File: config.mk
export PLATFORM = asap7
export DESIGN_NAME = text_to_bcd_3
export DESIGN_NICKNAME = d
export VERILOG_FILES = /design/src/rtl/text_to_bcd_3.sv
export SDC_FILE = /design/constraint.sdc
export NUM_CORES = 1
export LEC_CHECK = 0
export ABC_AREA = 1
export BUFFER_PORTS_ARGS = -buffer_cell BUFx2_ASAP7_75t_R
export CAP_MARGIN = 10
export CELL_PAD_IN_SITES_DETAIL_PLACEMENT = 1
export CELL_PAD_IN_SITES_GLOBAL_PLACEMENT = 2
export CORE_MARGIN = 1
export CORE_UTILIZATION = 40
export CORNER = TC
export CTS_CLUSTER_DIAMETER = 10
export CTS_CLUSTER_SIZE = 40
export DETAILED_ROUTE_END_ITERATION = 12
export GPL_ROUTABILITY_DRIVEN = 0
export GPL_TIMING_DRIVEN = 0
export PLACE_DENSITY_LB_ADDON = 0.3
export SLEW_MARGIN = 5
export SYNTH_ARGS = -nofsm -noshare
export SYNTH_HDL_FRONTEND = slang
export SYNTH_SLANG_ARGS = --single-unit
File: constraint.sdc
# times in ps, capacitances in fF
create_clock -name clk -period 488 [get_ports clk]
set_input_delay 48.8 -clock clk [delete_from_list [all_inputs] [get_ports clk]]
set_output_delay 48.8 -clock clk [all_outputs]
set_load 2 [all_outputs]
File: src/rtl/text_to_bcd_3.sv
// ============================================================================
//  Module      : text_to_bcd_3
//  Description : Serial ASCII-to-BCD entry parser. Takes one ASCII character
//                per handshake, collects up to three decimal digits and, on
//                the terminator, delivers a 10-bit packed BCD value
//                ({hundreds[1:0], tens[3:0], ones[3:0]}, range 000-399).
//                Malformed entries produce a one-cycle error pulse with a
//                cause code. A mid-entry idle timeout aborts stale entries.
//  Options     : `define TEXT_TO_BCD_BACKSPACE_EN makes 0x08 delete the last
//                digit; otherwise 0x08 is an illegal character.
//  Ports       : clk        - system clock, rising edge
//                reset      - synchronous, active-high reset
//                char_in    - ASCII character
//                char_valid - char_in is valid
//                char_ready - parser can accept a character (low in DONE)
//                bcd_data   - packed BCD result, holds last delivered value
//                bcd_valid  - bcd_data valid, held until bcd_ready
//                bcd_ready  - consumer accepts bcd_data
//                err        - one-cycle error pulse
//                err_code   - 00 empty, 01 illegal, 10 overflow, 11 timeout
//  Revision    : 1.0 - initial release
// ============================================================================
`default_nettype none

module text_to_bcd_3 #(
    parameter logic [7:0]  TERM_CHAR      = 8'h0D,
    parameter logic [7:0]  CLEAR_CHAR     = 8'h1B,
    parameter int unsigned TIMEOUT_CYCLES = 1000000
) (
    input  logic       clk,
    input  logic       reset,
    input  logic [7:0] char_in,
    input  logic       char_valid,
    output logic       char_ready,
    output logic [9:0] bcd_data,
    output logic       bcd_valid,
    input  logic       bcd_ready,
    output logic       err,
    output logic [1:0] err_code
);

    // Counter only needs to reach TIMEOUT_CYCLES-1; the fault fires on the
    // edge where it would otherwise advance past that value.
    localparam int unsigned     c_tmo_w    = (TIMEOUT_CYCLES > 1) ? $clog2(TIMEOUT_CYCLES) : 1;
    localparam logic [c_tmo_w-1:0] c_tmo_last =
        (TIMEOUT_CYCLES > 0) ? c_tmo_w'(TIMEOUT_CYCLES - 1) : '0;
    localparam bit              c_tmo_en   = (TIMEOUT_CYCLES != 0);

    localparam logic [1:0] c_err_empty    = 2'b00;
    localparam logic [1:0] c_err_illegal  = 2'b01;
    localparam logic [1:0] c_err_overflow = 2'b10;
    localparam logic [1:0] c_err_timeout  = 2'b11;

    typedef enum logic [1:0] {
        S_IDLE    = 2'd0,
        S_COLLECT = 2'd1,
        S_DONE    = 2'd2
    } state_t;

    state_t               r_state;
    logic [1:0]           r_hund;
    logic [3:0]           r_tens;
    logic [3:0]           r_ones;
    logic [1:0]           r_cnt;
    logic [c_tmo_w-1:0]   r_tmo;
    logic [9:0]           r_bcd_data;
    logic                 r_bcd_valid;
    logic                 r_err;
    logic [1:0]           r_err_code;

    logic       w_accept;
    logic       w_is_digit;
    logic       w_is_space;
    logic       w_is_term;
    logic       w_is_clear;
    logic       w_is_bs;
    logic [3:0] w_digit;
    logic       w_fault;
    logic [1:0] w_fault_code;

    assign char_ready = (r_state != S_DONE);
    assign w_accept   = char_valid && char_ready;
    assign w_digit    = char_in[3:0];
    assign w_is_digit = (char_in >= 8'h30) && (char_in <= 8'h39);
    assign w_is_space = (char_in == 8'h20);
    assign w_is_term  = (char_in == TERM_CHAR);
    assign w_is_clear = (char_in == CLEAR_CHAR);

`ifdef TEXT_TO_BCD_BACKSPACE_EN
    assign w_is_bs = (char_in == 8'h08);
`else
    assign w_is_bs = 1'b0;
`endif

    // Error detection, evaluated in character-class priority order. All
    // error causes share the same recovery, so the sequential block only
    // needs to know whether and why.
    always_comb begin
        w_fault      = 1'b0;
        w_fault_code = c_err_empty;
        if (w_accept) begin
            if (w_is_digit) begin
                // A third digit is legal only if the leading digit fits in
                // the 2-bit hundreds field.
                if ((r_cnt == 2'd3) || ((r_cnt == 2'd2) && (r_tens > 4'd3))) begin
                    w_fault      = 1'b1;
                    w_fault_code = c_err_overflow;
                end
            end else if (w_is_space) begin
                if (r_cnt != 2'd0) begin
                    w_fault      = 1'b1;
                    w_fault_code = c_err_illegal;
                end
            end else if (w_is_term) begin
                if (r_cnt == 2'd0) begin
                    w_fault      = 1'b1;
                    w_fault_code = c_err_empty;
                end
            end else if (w_is_clear || w_is_bs) begin
                w_fault = 1'b0;
            end else begin
                w_fault      = 1'b1;
                w_fault_code = c_err_illegal;
            end
        end else if (c_tmo_en && (r_state == S_COLLECT) && (r_tmo == c_tmo_last)) begin
            w_fault      = 1'b1;
            w_fault_code = c_err_timeout;
        end
    end

    always_ff @(posedge clk) begin
        if (reset) begin
            r_state     <= S_IDLE;
            r_hund      <= 2'd0;
            r_tens      <= 4'd0;
            r_ones      <= 4'd0;
            r_cnt       <= 2'd0;
            r_tmo       <= '0;
            r_bcd_data  <= 10'h000;
            r_bcd_valid <= 1'b0;
            r_err       <= 1'b0;
            r_err_code  <= 2'b00;
        end else begin
            r_err <= 1'b0;
            if (w_fault) begin
                r_state    <= S_IDLE;
                r_hund     <= 2'd0;
                r_tens     <= 4'd0;
                r_ones     <= 4'd0;
                r_cnt      <= 2'd0;
                r_tmo      <= '0;
                r_err      <= 1'b1;
                r_err_code <= w_fault_code;
            end else if (r_state == S_DONE) begin
                if (bcd_ready) begin
                    r_state     <= S_IDLE;
                    r_bcd_valid <= 1'b0;
                    r_hund      <= 2'd0;
                    r_tens      <= 4'd0;
                    r_ones      <= 4'd0;
                    r_cnt       <= 2'd0;
                    r_tmo       <= '0;
                end
            end else if (w_accept) begin
                r_tmo <= '0;
                if (w_is_digit) begin
                    // Shift digits left by one decimal place.
                    r_hund  <= r_tens[1:0];
                    r_tens  <= r_ones;
                    r_ones  <= w_digit;
                    r_cnt   <= r_cnt + 2'd1;
                    r_state <= S_COLLECT;
                end else if (w_is_space) begin
                    r_state <= r_state;
                end else if (w_is_term) begin
                    r_bcd_data  <= {r_hund, r_tens, r_ones};
                    r_bcd_valid <= 1'b1;
                    r_state     <= S_DONE;
                end else if (w_is_clear) begin
                    r_hund  <= 2'd0;
                    r_tens  <= 4'd0;
                    r_ones  <= 4'd0;
                    r_cnt   <= 2'd0;
                    r_state <= S_IDLE;
                end else if (w_is_bs) begin
                    if (r_cnt != 2'd0) begin
                        r_ones <= r_tens;
                        r_tens <= {2'b00, r_hund};
                        r_hund <= 2'd0;
                        r_cnt  <= r_cnt - 2'd1;
                        if (r_cnt == 2'd1) begin
                            r_state <= S_IDLE;
                        end
                    end
                end
            end else if (c_tmo_en && (r_state == S_COLLECT)) begin
                r_tmo <= r_tmo + 1'b1;
            end
        end
    end

    assign bcd_data  = r_bcd_data;
    assign bcd_valid = r_bcd_valid;
    assign err       = r_err;
    assign err_code  = r_err_code;

endmodule

`default_nettype wire

## Word-level counts from Yosys, hierarchy flattened

Index checks and enable logic that the tools add are counted.

- Bitwise operators: 4
- Reductions and logical operators: 18
- Add/subtract/negate cells: 2
- Equal/unequal tests: 14
- Mux-type cells: 53
- Magnitude comparators: 3

Operator list:

| kind | count |
|---|---|
| 20-bit two-way mux | 4 |
| 2-bit two-way mux | 20 |
| 4-bit two-way mux | 10 |
| 20-bit by 1-bit adder with 20-bit output (second input constant) | 1 |
| 20-bit == test (second input constant) | 1 |
| 1-bit two-way mux | 19 |
| 6-bit AND reduction | 2 |
| 8-bit by 4-bit == test with 1-bit output (second input constant) | 1 |
| 8-bit by 5-bit == test with 1-bit output (second input constant) | 1 |
| 8-bit by 6-bit == test with 1-bit output (second input constant) | 1 |
| 8-bit by 6-bit greater-or-equal comparator with 1-bit output (second input constant) | 1 |
| 8-bit by 6-bit <= comparator with 1-bit output (second input constant) | 1 |
| 2-bit == test (second input constant) | 3 |
| 3-bit by 2-bit inequality test with 1-bit output (second input constant) | 2 |
| 2-bit nonzero test | 3 |
| 3-bit nonzero test | 2 |
| 5-bit AND reduction | 1 |
| 4-bit by 2-bit > comparator with 1-bit output (second input constant) | 1 |
| 1-bit logical AND | 4 |
| 2-bit by 1-bit inequality test with 1-bit output (second input constant) | 2 |
| 2-bit inequality test (second input constant) | 2 |
| 1-bit inverter | 4 |
| 4-bit AND reduction | 1 |
| 4-bit nonzero test | 1 |
| other kinds (6) | 6 |

- Output and inout bits: 15
- Logic and storage cells: 104
- Bits in registers: 48
- Bits of input ports: 12

## Logic depth before layout (Yosys ltp)

Gate-level depths: netlist of run 1.

- Depth in word-level cells: 8
- Gate-level depth with buffers: 11

## Worst setup path after synthesis of run 1

Ideal clock, no wire load.

- Kind: flip-flop to flip-flop
- Start point: register r_state[1]
- End point: register r_tmo[17]
- Data arrival time: 284.0 ps
- Clock period less this slack: 305.3 ps
- Slack: 182.7 ps
- Cell stages (with the launch flop): 11
- Setup time: 21.2 ps
- Path buffers: 0
- Path through: DFFHQNx1 -> INVx1 -> AO21x1 -> OAI21x1 -> NOR2x1 -> INVx2 -> NAND2x1 -> INVx1 -> AND2x2 -> XOR2x2 -> NOR2x2

- Cells in the longest elaborated chain, start to end: 5
- Elaborated cells between the ends (all ways): 13
- Those cells by class: eq/ne: 4; mux: 4; reduce/logical: 5

Ends and longest elaborated chain:

| item | line | source |
|---|---|---|
| start: declaration | 60 | `state_t r_state;` |
| start signal: assignment | 174 | `r_state <= r_state;` |
| 2-bit by 1-bit == test with 1-bit output | 125, 196 |  |
| 1-bit logical AND | 125 | `end else if (c_tmo_en && (r_state == S_COLLECT) && (r_tmo == c_tmo_last)) begin` |
| 1-bit two-way mux | 125 |  |
| 1-bit two-way mux | 101 | `if (w_accept) begin` |
| 2-bit OR reduction (no source line) | -- |  |
| end signal: assignment | 197 | `r_tmo <= r_tmo + 1'b1;` |
| end: declaration | 65 | `logic [c_tmo_w-1:0] r_tmo;` |

Several ways; a longest one is shown, not always the timed one.
A chain may end at the register's enable or synchronous reset.

## Worst setup path after layout of run 1

Same ends and word-level chain as after synthesis.

==> summary.txt, run 1 <==
Outcome
  – Outcome: completed

Floorplanning
  – Die width: 12.92 um
  – Core footprint: ~120 um^2
  – Die height: 12.92 um
  – Standard-cell rows: 40
  – Initial core utilization: 0.4067
  – I/O Pins: 27
  – Die area: ~170 um^2

STA
  – Slew @ Worst Pin: 91.68 ps
  – Fmax: 2912 MHz
  – Final setup violation count: 0
  – Min Tclk post-route: 343.3 ps
  – RSZ-0062 raised after global routing: false
  – Max Slew Vio Count: 0
  – Layout Skew: 4.706 ps
  – Final hold violation count: 0
  – Final TNS setup: 0 ps
  – Worst slew margin: 0.7135
  – Final Cycle Share: 0.7036

CTS
  – Setup Buffers After CTS: 0
  – CTS-repair resized insts: 0
  – Clock tree from TritonCTS: built
  – Clock slew at reported path FFs: 31 ps
  – Total CTS buffers: 5
  – Htree depth: 2
  – Cts hold-fix bufs: 0
  – Clk Latency, worst-skew pair: ~60 ps
  – Root buffer cell: BUFx4
  – Clock Sinks: 48
  – CTS Buffer Depth: 2

Logic synthesis
  – Sequential element share of the synthesized area: 0.2936
  – Library cells used by synthesis: 26
  – Post-synth top area cell: DFFHQNx1
  – Ys flop type: DFFHQNx1
  – Syn_area_per_cell: 0.1154 um^2
  – Commonest cells in the synthesized netlist: 65 x INVx1, 56 x NOR2x1, 54 x NAND2x1
  – Synthesized flop and latch total: 48
  – Synth top area share: 0.2936
  – Top-count cell post-synth: INVx1
  – Post-Syn Nets: 425
  – Synth area leaders: DFFHQNx1 29%, NOR2x1 10%, NAND2x1 9.9%
  – Synth async-reset ratio: 0
  – Synthesized instance count: ~410
  – Syn Std Cell Area: about 48 um^2
  – YS warnings: 1

Routing
  – First-pass DRT Iterations: 4
  – Final WL: 887 um
  – DR iter-0 viols: 36
  – Routed Antenna Nets: 0
  – Wirelength per Cell: 1.686 um
  – Drt drc: 0
  – Detail Route M4 WL: 35 um
  – Vias/cell: 6.036
  – Wire length on M2: approximately 420 um
  – M3 wire length: 410 um
  – Via count: 3175

Final layout
  – Area Overhead vs Synth: 11.10%
  – Nets: between 400 and 500
  – ANT cells: 0
  – Fraction of layout cells with a size suffix above 1: 0.2377

Power and ir drop
  – VDD IR-drop max: slightly below 2000 uV
  – LEAKAGE: 45.96 nW
  – Sw Share: 0.2633
  – Cell Int Power: 162.9 uW
  – Gate power share: 0.094
  – Clock power share: 0.382
  – Power per cell area: roughly 4200 mW/mm^2
  – Net switching component of the power: 58.24 uW
  – Power consumption: 221.2 uW
  – Seq pwr share: 0.524

Setup path
  – WP data required: 534 ps
  – Setup crit end kind: flip-flop
  – FF-to-FF Start: r_state[1]
  – Kind of critical path: flip-flop to flip-flop
  – Critical Path Start: r_state[1]
  – Worst EP arrival: 389 ps
  – Critical Path Start Type: flip-flop
  – Crit path max fanout: 10

Place
  – DP HPWL: 708.4 um
  – Input/output buffers: 25

GRT
  – Largest net degree at the start of global routing: 17
  – GRT Overall Usage: 0.06830
  – Number of global-route vias before repair: roughly 3100
  – GRT overflow: 0
  – Global-route wire length before repair: around 1500 um

Hold path
  – Hold/Removal Path Class: input port to flip-flop
  – Min-delay src: bcd_ready

Flow run
  – Max-cap violations: 0
## kinds of logic after synthesis
logic type / share of synthesized area
compound gates: 0.1807
buf+inv: 0.09205
flops: 0.2936
simple gates: 0.4135
xor+xnor: 0.02018
## power by group through the flow
stage / Sequential [mW] / Combinational (mW) / Clock [mW]
final: 0.116 / 0.0208 / 0.0845
after global placement: 0.121 / 0.0210 / 0
after global routing: 0.116 / 0.0220 / 0.0887
after CTS: 0.116 / 0.0211 / 0.0857
after detailed placement: 0.121 / 0.0211 / 0
after floorplan: 0.121 / 0.0159 / 0
## critical path, cell delays in order (launching register included)
cell      delay [ps]
DFFHQNx1          71
INVx1             30
AO21x1            38
OAI21x1           26
NOR2x1            31
INVx2             34
NAND2x1           27
INVx1             11
AND2x2            20
XOR2x2            28
NOR2x2            10
## worst paths after layout
kind	end	slack (ps)	depth (start not counted)
worst max register to register	r_tmo[17]	145	10
worst max-delay path	r_tmo[17]	145	10
worst min-delay path	bcd_valid	11	3
worst min register to register	err_code[1]	52	1
## registers in the layout, indices dropped and copies added, names as in the netlist
name       count
bcd_data      10
r_tens         4
err            1
r_tmo         20
bcd_valid      1
r_cnt          2
err_code       2
r_ones         4
r_hund         2
r_state        2
## per-stage QoR
stage | setup WS, ps | hold slack [ps] | cell area (um^2) | util | instances
floorplan | 182.7 | 50.17 | 47.68 | - | 413
global placement | 148.1 | 51.59 | 51.83 | 0.4422 | 518
detailed placement | 145.7 | 52.41 | 51.83 | 0.4422 | 518
CTS | 143.4 | 10.87 | 52.97 | 0.4519 | 526
global route | 127.8 | 8.984 | 52.97 | 0.4519 | 526
finish | 144.7 | 11.33 | 52.97 | 0.4519 | 526
## area by class of cell
| class | instances | area, um^2 |
|---|---|---|
| Fill cell | 802 | 64.25 |
| Inverter | 70 | 3.135 |
| Multi-Input combinational cell | 281 | 29.29 |
| Timing Repair Buffer | 25 | 1.823 |
| Tap cell | 80 | 2.333 |
| Buffer | 14 | 1.254 |
| Sequential cell | 48 | 14.00 |
| Clock buffer | 6 | 0.9477 |
| Clock inverter | 2 | 0.1895 |
## per-layer routing
layer  global-route usage  up-vias  share of wire
M1                      -     1353              -
M2                 0.1731     1723           0.48
M3                 0.1292       79           0.46
M4                0.01515       20          0.039
M5                0.01590        0          0.020
M6                      0        0              0
M7                      0        -              0
## placed cells by master (no fill, tap or decap), drive strengths merged
master / n
NAND3: 15
AO21: 10
AOI21: 36
OR4: 3
OR3: 13
AND2: 21
NOR3: 4
AO22: 1
OAI21: 18
XOR2: 6
AND3: 13
NOR2: 68
NAND2: 58
OAI22: 1
OA21: 10
INV: 72
OR2: 1
DFFHQN: 48
AOI22: 1
AND4: 2
BUF: 45
Power figures use the tool's default switching activity.
==> run 2, diff against run 1 <==
- CORE_UTILIZATION: 40 -> 35
- clock period: 488 -> 280 ps (I/O delays scaled with it)
==> run 2 against run 1 <==
Effect of this change:
- the flow now finishes with violations (negative setup slack)
- via count grew 4.6%
- non-clock buffer count grew 32
- combinational power grew 120%
- fmax grew 15%
- largest cell class unchanged
==> summary.txt, run 2 (synthesis results as in run 1) <==
Power and ir drop
  – VDD IR-drop max: 2486 uV
  – LEAKAGE: ~53 nW
  – Clock power share: 0.320
  – Sw Share: 0.2925
  – Cell Int Power: 256.8 uW
  – Gate power share: 0.124
  – Power per cell area: ~6400 mW/mm^2
  – Seq pwr share: 0.556
  – Net switching component of the power: 106.2 uW

Setup path
  – WP data required: 333 ps
  – Setup crit end kind: flip-flop
  – FF-to-FF path depth: 11
  – Crit path max fanout: 7
  – Family with the most delay on the worst path: simple AND/OR/NAND/NOR gates
  – Slowest library cell on the worst path: DFFHQNx1
  – Critical path depth: 11
  – Critical path buffer and inverter count: 3
  – Critical Path Start Type: flip-flop
  – Max incr delay on CP: roughly 64 ps
  – Kind of critical path: flip-flop to flip-flop
  – Worst path most repeated cell: NOR2x2
  – Worst EP arrival: 351 ps
  – Critical Path, Cell by Cell: BUFx3 -> NOR2x2 -> INVx3 -> OAI21x1 -> NOR2x2 -> BUFx6f -> NOR2x1 -> NAND2x1 -> NOR2x1 -> XOR2x2 -> NOR2x2

GRT
  – Number of global-route vias before repair: 3286
  – Global-route wire length before repair: around 1600 um
  – GRT overflow: 0
  – GRT Overall Usage: 0.06918
  – Largest net degree at the start of global routing: 17

Hold path
  – Hold/Removal Path Class: input port to flip-flop
  – Min-Delay Path Depth: 4

Flow run
  – Max-cap violations: 0

Routing
  – Detail Route M4 WL: 39 um
  – Vias/cell: 5.911
  – Via count: ~3300
  – Drt drc: 0
  – Routed Antenna Nets: 0
  – DR iter-0 viols: 34
  – M3 wire length: 438 um
  – Wire length on M2: 466 um
  – First-pass DRT Iterations: 2
  – Wirelength per Cell: roughly 1.7 um
  – Final WL: 968 um

STA
  – Slew @ Worst Pin: ~68 ps
  – RSZ-0062 raised after global routing: true
  – Post-route setup slack: -18.73 ps
  – Layout Skew: 4.005 ps
  – Final setup violation count: 47
  – Final TNS setup: -530.4 ps
  – Min Tclk post-route: 298.7 ps
  – Fmax: 3347 MHz
  – Worst slew margin: 0.7865
  – Max Slew Vio Count: 0
  – Final hold violation count: 0
  – Final Cycle Share: 1.067

Final layout
  – Commonest non-fill, non-tap cell in the layout: INVx1
  – Fraction of layout cells with a size suffix above 1: 0.3096
  – Area Overhead vs Synth: 18.78%
  – Commonest non-fill, non-tap cells in the layout: 63 x INVx1, 52 x NOR2x1, 51 x NAND2x1
  – Final cell count without fillers: between 500 and 600
  – Max reg flops: 20
  – Biggest register: r_tmo
  – ANT cells: 0
  – Final Util: 0.4301
  – Nets: around 490
  – Design area: 56.63 um^2

Outcome
  – Failing checks: negative setup slack
  – Outcome: complete, but fails checks

Floorplanning
  – Die area: 186.9 um^2
  – I/O Pins: 27
  – Die width: 13.67 um
  – Initial core utilization: 0.3621
  – Core footprint: ~130 um^2
  – Standard-cell rows: 42
  – Die height: 13.67 um

Place
  – Input/output buffers: 25
  – Placed insts: between 500 and 600
  – DP Area: 52.07 um^2
  – DP HPWL: 727.6 um

CTS
  – Total CTS buffers: 5
  – Clk Latency, worst-skew pair: 61 ps
  – Root buffer cell: BUFx4
  – CTS Buffer Depth: 2
  – Clock tree from TritonCTS: built
  – Clock slew at reported path FFs: 31 ps
  – Htree depth: 2
  – Clock Sinks: 48
[run 2: cell count changes in the layout (fill, tap and decap cells not counted), moves of 2 or more]
cell     previous run  this run
AND2x4              0         2
NOR2x2             12        16
INVx1              65        63
NAND2x1            54        51
NAND2x2             4         7
AND2x2             21        19
INVx5               0         2
BUFx6f              0         8
NOR2x1             56        52
BUFx3               3        25
[run 2: final timing paths]
path	start	to	slack, ps
setup reg to reg	r_state[1]	r_tmo[8]	-19
hold / removal	char_in[2]	r_ones[2]	5
setup / recovery	r_state[1]	r_tmo[8]	-19
hold reg to reg	err_code[1]	err_code[1]	51
[run 2: area by class of cell]
class | count | area [um^2]
Buffer | 14 | 1.356
Tap cell | 84 | 2.449
Multi-Input combinational cell | 281 | 29.83
Inverter | 70 | 3.208
Fill cell | 920 | 75.03
Sequential cell | 48 | 14.00
Timing Repair Buffer | 57 | 5.001
Clock inverter | 3 | 0.2770
Clock buffer | 5 | 0.5103
[run 2: repair_timing]
item	CTS	global route
setup buffers	27	2
pin swaps	8	2
hold endpoints to repair	2	0
gates cloned	1	0
setup endpoints to repair	46	47
gates resized for setup	13	4
hold buffers	2	0
[run 2: metal layers]
metal  vias to the layer above  part of all wire  global-route usage
M1                        1417                 -                   -
M2                        1820              0.48              0.1728
M3                          68              0.45              0.1299
M4                          17             0.040             0.01610
M5                           0             0.023             0.01887
M6                           0                 0                   0
M7                           -                 0                   0
[run 2: metrics by stage]
stage	hold WS (ps)	setup slack [ps]	power, mW
final	4.940	-18.73	0.3630
after global routing	2.220	-28.54	0.3736
after CTS	3.079	-14.69	0.3660
after detailed placement	52.02	-53.40	0.2480
after global placement	51.63	-52.37	0.2479
after floorplan	41.20	-20.40	0.2388
[run 2: power by group through the flow]
| stage | sequential (mW) | combinational, mW | clock [mW] |
|---|---|---|---|
| 6_report | 0.202 | 0.0450 | 0.116 |
| 5_1_grt | 0.202 | 0.0471 | 0.125 |
| 4_1_cts | 0.202 | 0.0449 | 0.119 |
| 3_5_place_dp | 0.211 | 0.0371 | 0 |
| 3_3_place_gp | 0.211 | 0.0370 | 0 |
| 2_1_floorplan | 0.211 | 0.0279 | 0 |
[run 2: worst reg2reg max path, stage delays in order (launching register included)]
cell	delay, ps
DFFHQNx1	64
BUFx3	27
NOR2x2	18
INVx3	20
OAI21x1	27
NOR2x2	26
BUFx6f	25
NOR2x1	15
NAND2x1	16
NOR2x1	13
XOR2x2	31
NOR2x2	11
==> run 3, diff against run 2 <==
- ABC_AREA: 1 -> 0
==> run 3 against run 2 <==
Effect of this change:
- the run still ends with negative setup slack unresolved
- synthesized cell count is 30% lower
- sequential power hardly changed
- wire length is 25% lower
==> summary.txt, run 3 <==
Setup path
  – FF-to-FF path depth: 7
  – Crit path max fanout: 4
  – FF-to-FF Start: r_tmo[6]
  – CP endpoint: r_tmo[18]
  – R2R Setup Slk: -28 ps
  – Reg-to-reg endpoint: r_tmo[18]
  – Setup crit end kind: flip-flop
  – Max incr delay on CP: a little over 60 ps
  – Critical Path, Cell by Cell: BUFx6f -> OR4x1 -> OR3x2 -> OR3x1 -> OR5x1 -> XOR2x2 -> AND2x2
  – Critical Path Start: r_tmo[6]
  – Slowest library cell on the worst path: DFFHQNx1
  – Kind of critical path: flip-flop to flip-flop
  – Critical Path Start Type: flip-flop
  – WP data required: between 300 and 400 ps
  – Worst EP arrival: between 300 and 400 ps

Logic synthesis
  – Synth async-reset ratio: 0
  – Synth area leaders: DFFHQNx1 39%, AND3x1 7.6%, OA21x2 7.1%
  – Synth top area share: 0.3912
  – Synthesized instance count: between 200 and 300
  – Syn Std Cell Area: roughly 36 um^2
  – Post-synth top area cell: DFFHQNx1
  – Commonest cells in the synthesized netlist: 48 x DFFHQNx1, 39 x INVx1, 31 x AND3x1
  – Library cells used by synthesis: 27
  – Sequential element share of the synthesized area: 0.3912
  – Ys flop type: DFFHQNx1
  – Synthesized flop and latch total: 48
  – Top-count cell post-synth: DFFHQNx1
  – Post-Syn Nets: 302
  – YS warnings: 1
  – Syn_area_per_cell: 0.1234 um^2

CTS
  – Clock tree from TritonCTS: built
  – Total CTS buffers: 5
  – Clk Latency, worst-skew pair: 60 ps
  – CTS Buffer Depth: 2
  – Htree depth: 2
  – Root buffer cell: BUFx2
  – Clock Sinks: 48
  – Clock slew at reported path FFs: approximately 50 ps

STA
  – Final TNS setup: -449.8 ps
  – Post-route setup slack: -27.92 ps
  – Final Cycle Share: 1.100
  – Min Tclk post-route: 307.9 ps
  – Hold WS: 6.104 ps
  – Slew @ Worst Pin: approximately 60 ps
  – Max Slew Vio Count: 0
  – Final hold violation count: 0
  – Fmax: 3248 MHz
  – Final setup violation count: 33
  – Worst slew margin: 0.8172
  – RSZ-0062 raised after global routing: true
  – Layout Skew: 7.627 ps

Final layout
  – Nets: 367
  – Fill cells: roughly 670
  – Final Util: 0.4381
  – Final cell count without fillers: 430
  – Commonest non-fill, non-tap cells in the layout: 48 x DFFHQNx1, 41 x BUFx2, 39 x INVx1
  – Commonest non-fill, non-tap cell in the layout: DFFHQNx1
  – Max reg flops: 20
  – Design area: 43.96 um^2
  – Biggest register: r_tmo
  – Fraction of layout cells with a size suffix above 1: 0.4101
  – Area Overhead vs Synth: 22.86%
  – ANT cells: 0

Routing
  – Vias/cell: 6.126
  – Top sig layer: M5
  – Wirelength per Cell: 1.695 um
  – First-pass DRT Iterations: 2
  – Wire length on M2: 356 um
  – Routed Antenna Nets: 0
  – Final WL: 729 um
  – Detail Route M4 WL: about 34 um
  – Drt drc: 0
  – Via count: roughly 2600
  – M3 wire length: 322 um
  – DR iter-0 viols: 51

Power and ir drop
  – Power per cell area: 7367 mW/mm^2
  – VDD IR-drop max: 2099 uV
  – Cell Int Power: 236.5 uW
  – Gate power share: 0.080
  – Net switching component of the power: 87.29 uW
  – Seq pwr share: 0.622
  – LEAKAGE: between 40 and 50 nW
  – Power consumption: 323.8 uW
  – Sw Share: 0.2695
  – Clock power share: 0.298

Place
  – Input/output buffers: 26
  – Pre-CTS worst setup slack: -60.81 ps
  – Placed insts: 390
  – DP HPWL: 523.6 um
  – DP Area: 39.92 um^2

GRT
  – Global-route wire length before repair: 1220 um
  – GRT Overall Usage: 0.06269
  – Number of global-route vias before repair: 2574
  – GRT overflow: 0
  – Largest net degree at the start of global routing: 17

Floorplanning
  – Die height: 12.11 um
  – Die area: 146.7 um^2
  – I/O Pins: 27
  – Initial core utilization: 0.3566
  – Die width: 12.11 um
  – Core footprint: 100.3 um^2
  – Standard-cell rows: 37

Flow run
  – Max-cap violations: 0

Hold path
  – Hold/Removal Path Class: input port to flip-flop

Outcome
  – Failing checks: negative setup slack
  – Outcome: complete, but fails checks
==> run 3: cell types whose count changed in the layout (fill, tap and decap cells not counted), moves of 8 or more <==
cell | before | now
AND3x1 | 13 | 30
AOI21x1 | 36 | 5
INVx1 | 63 | 39
NAND2x1 | 51 | 21
NAND3x1 | 15 | 2
NOR2x1 | 52 | 20
NOR2x2 | 16 | 0
OA211x2 | 0 | 13
OA21x2 | 10 | 25
OAI21x1 | 18 | 6
OR5x1 | 0 | 8
==> run 3: layout make-up <==
cell class,instances,area [um^2],area share
flip-flops and latches,48,14.00,0.3184
repair buffers,58,4.607,0.1048
well taps,74,2.158,0.04909
plain buffers,13,1.400,0.03184
inverters,39,1.706,0.03881
multi-input cells,190,19.26,0.4381
clock inverters,3,0.4666,0.01061
clock buffers,5,0.3645,0.008292
==> run 3: power by group through the flow <==
stage / clock network (mW) / registers [mW] / logic, mW
floorplan: 0 / 0.211 / 0.0141
global placement: 0 / 0.211 / 0.0222
detailed placement: 0 / 0.211 / 0.0224
CTS: 0.0987 / 0.202 / 0.0242
global route: 0.105 / 0.202 / 0.0272
finish: 0.0965 / 0.202 / 0.0259
==> run 3: worst max-delay path, delay by kind of cell, from the launching register on <==
kind / cells / cell delay (ps)
simple gates: 5 / 175
buf+inv: 1 / 22
xor+xnor: 1 / 35
flops: 1 / 62
==> run 3: per-layer routing <==
layer | GRT usage | vias to the layer above
M1 | - | 1121
M2 | 0.1588 | 1429
M3 | 0.1139 | 74
M4 | 0.01675 | 10
M5 | 0.01761 | 0
M6 | 0 | 0
M7 | 0 | -
==> run 3: cell families after synthesis <==
family	count (synthesis)	synth area share
buffers and inverters	52	0.07661
xor gates and xnor gates	5	0.02241
DFF	48	0.3912
AOI/OAI and AO/OA	58	0.1793
and+or+nand+nor	127	0.3305
==> run 3: worst min path at each step <==
stage	startpoint	cells after the start	to
finish	char_in[1]	3	r_ones[1]
global route	char_in[1]	3	r_ones[1]
CTS	char_in[3]	3	r_ones[3]
detailed placement	reset	2	err_code[0]
global placement	reset	2	err_code[0]
floorplan	reset	1	bcd_valid
==> run 3: timing repair <==
| action | 4_1_cts | 5_1_grt |
|---|---|---|
| setup endpoints to repair | 45 | 45 |
| hold buffers | 4 | 2 |
| gates resized for setup | 8 | 7 |
| setup buffers | 17 | 10 |
| hold endpoints to repair | 4 | 2 |
| pin swaps | 9 | 13 |
| cloned | 0 | 0 |
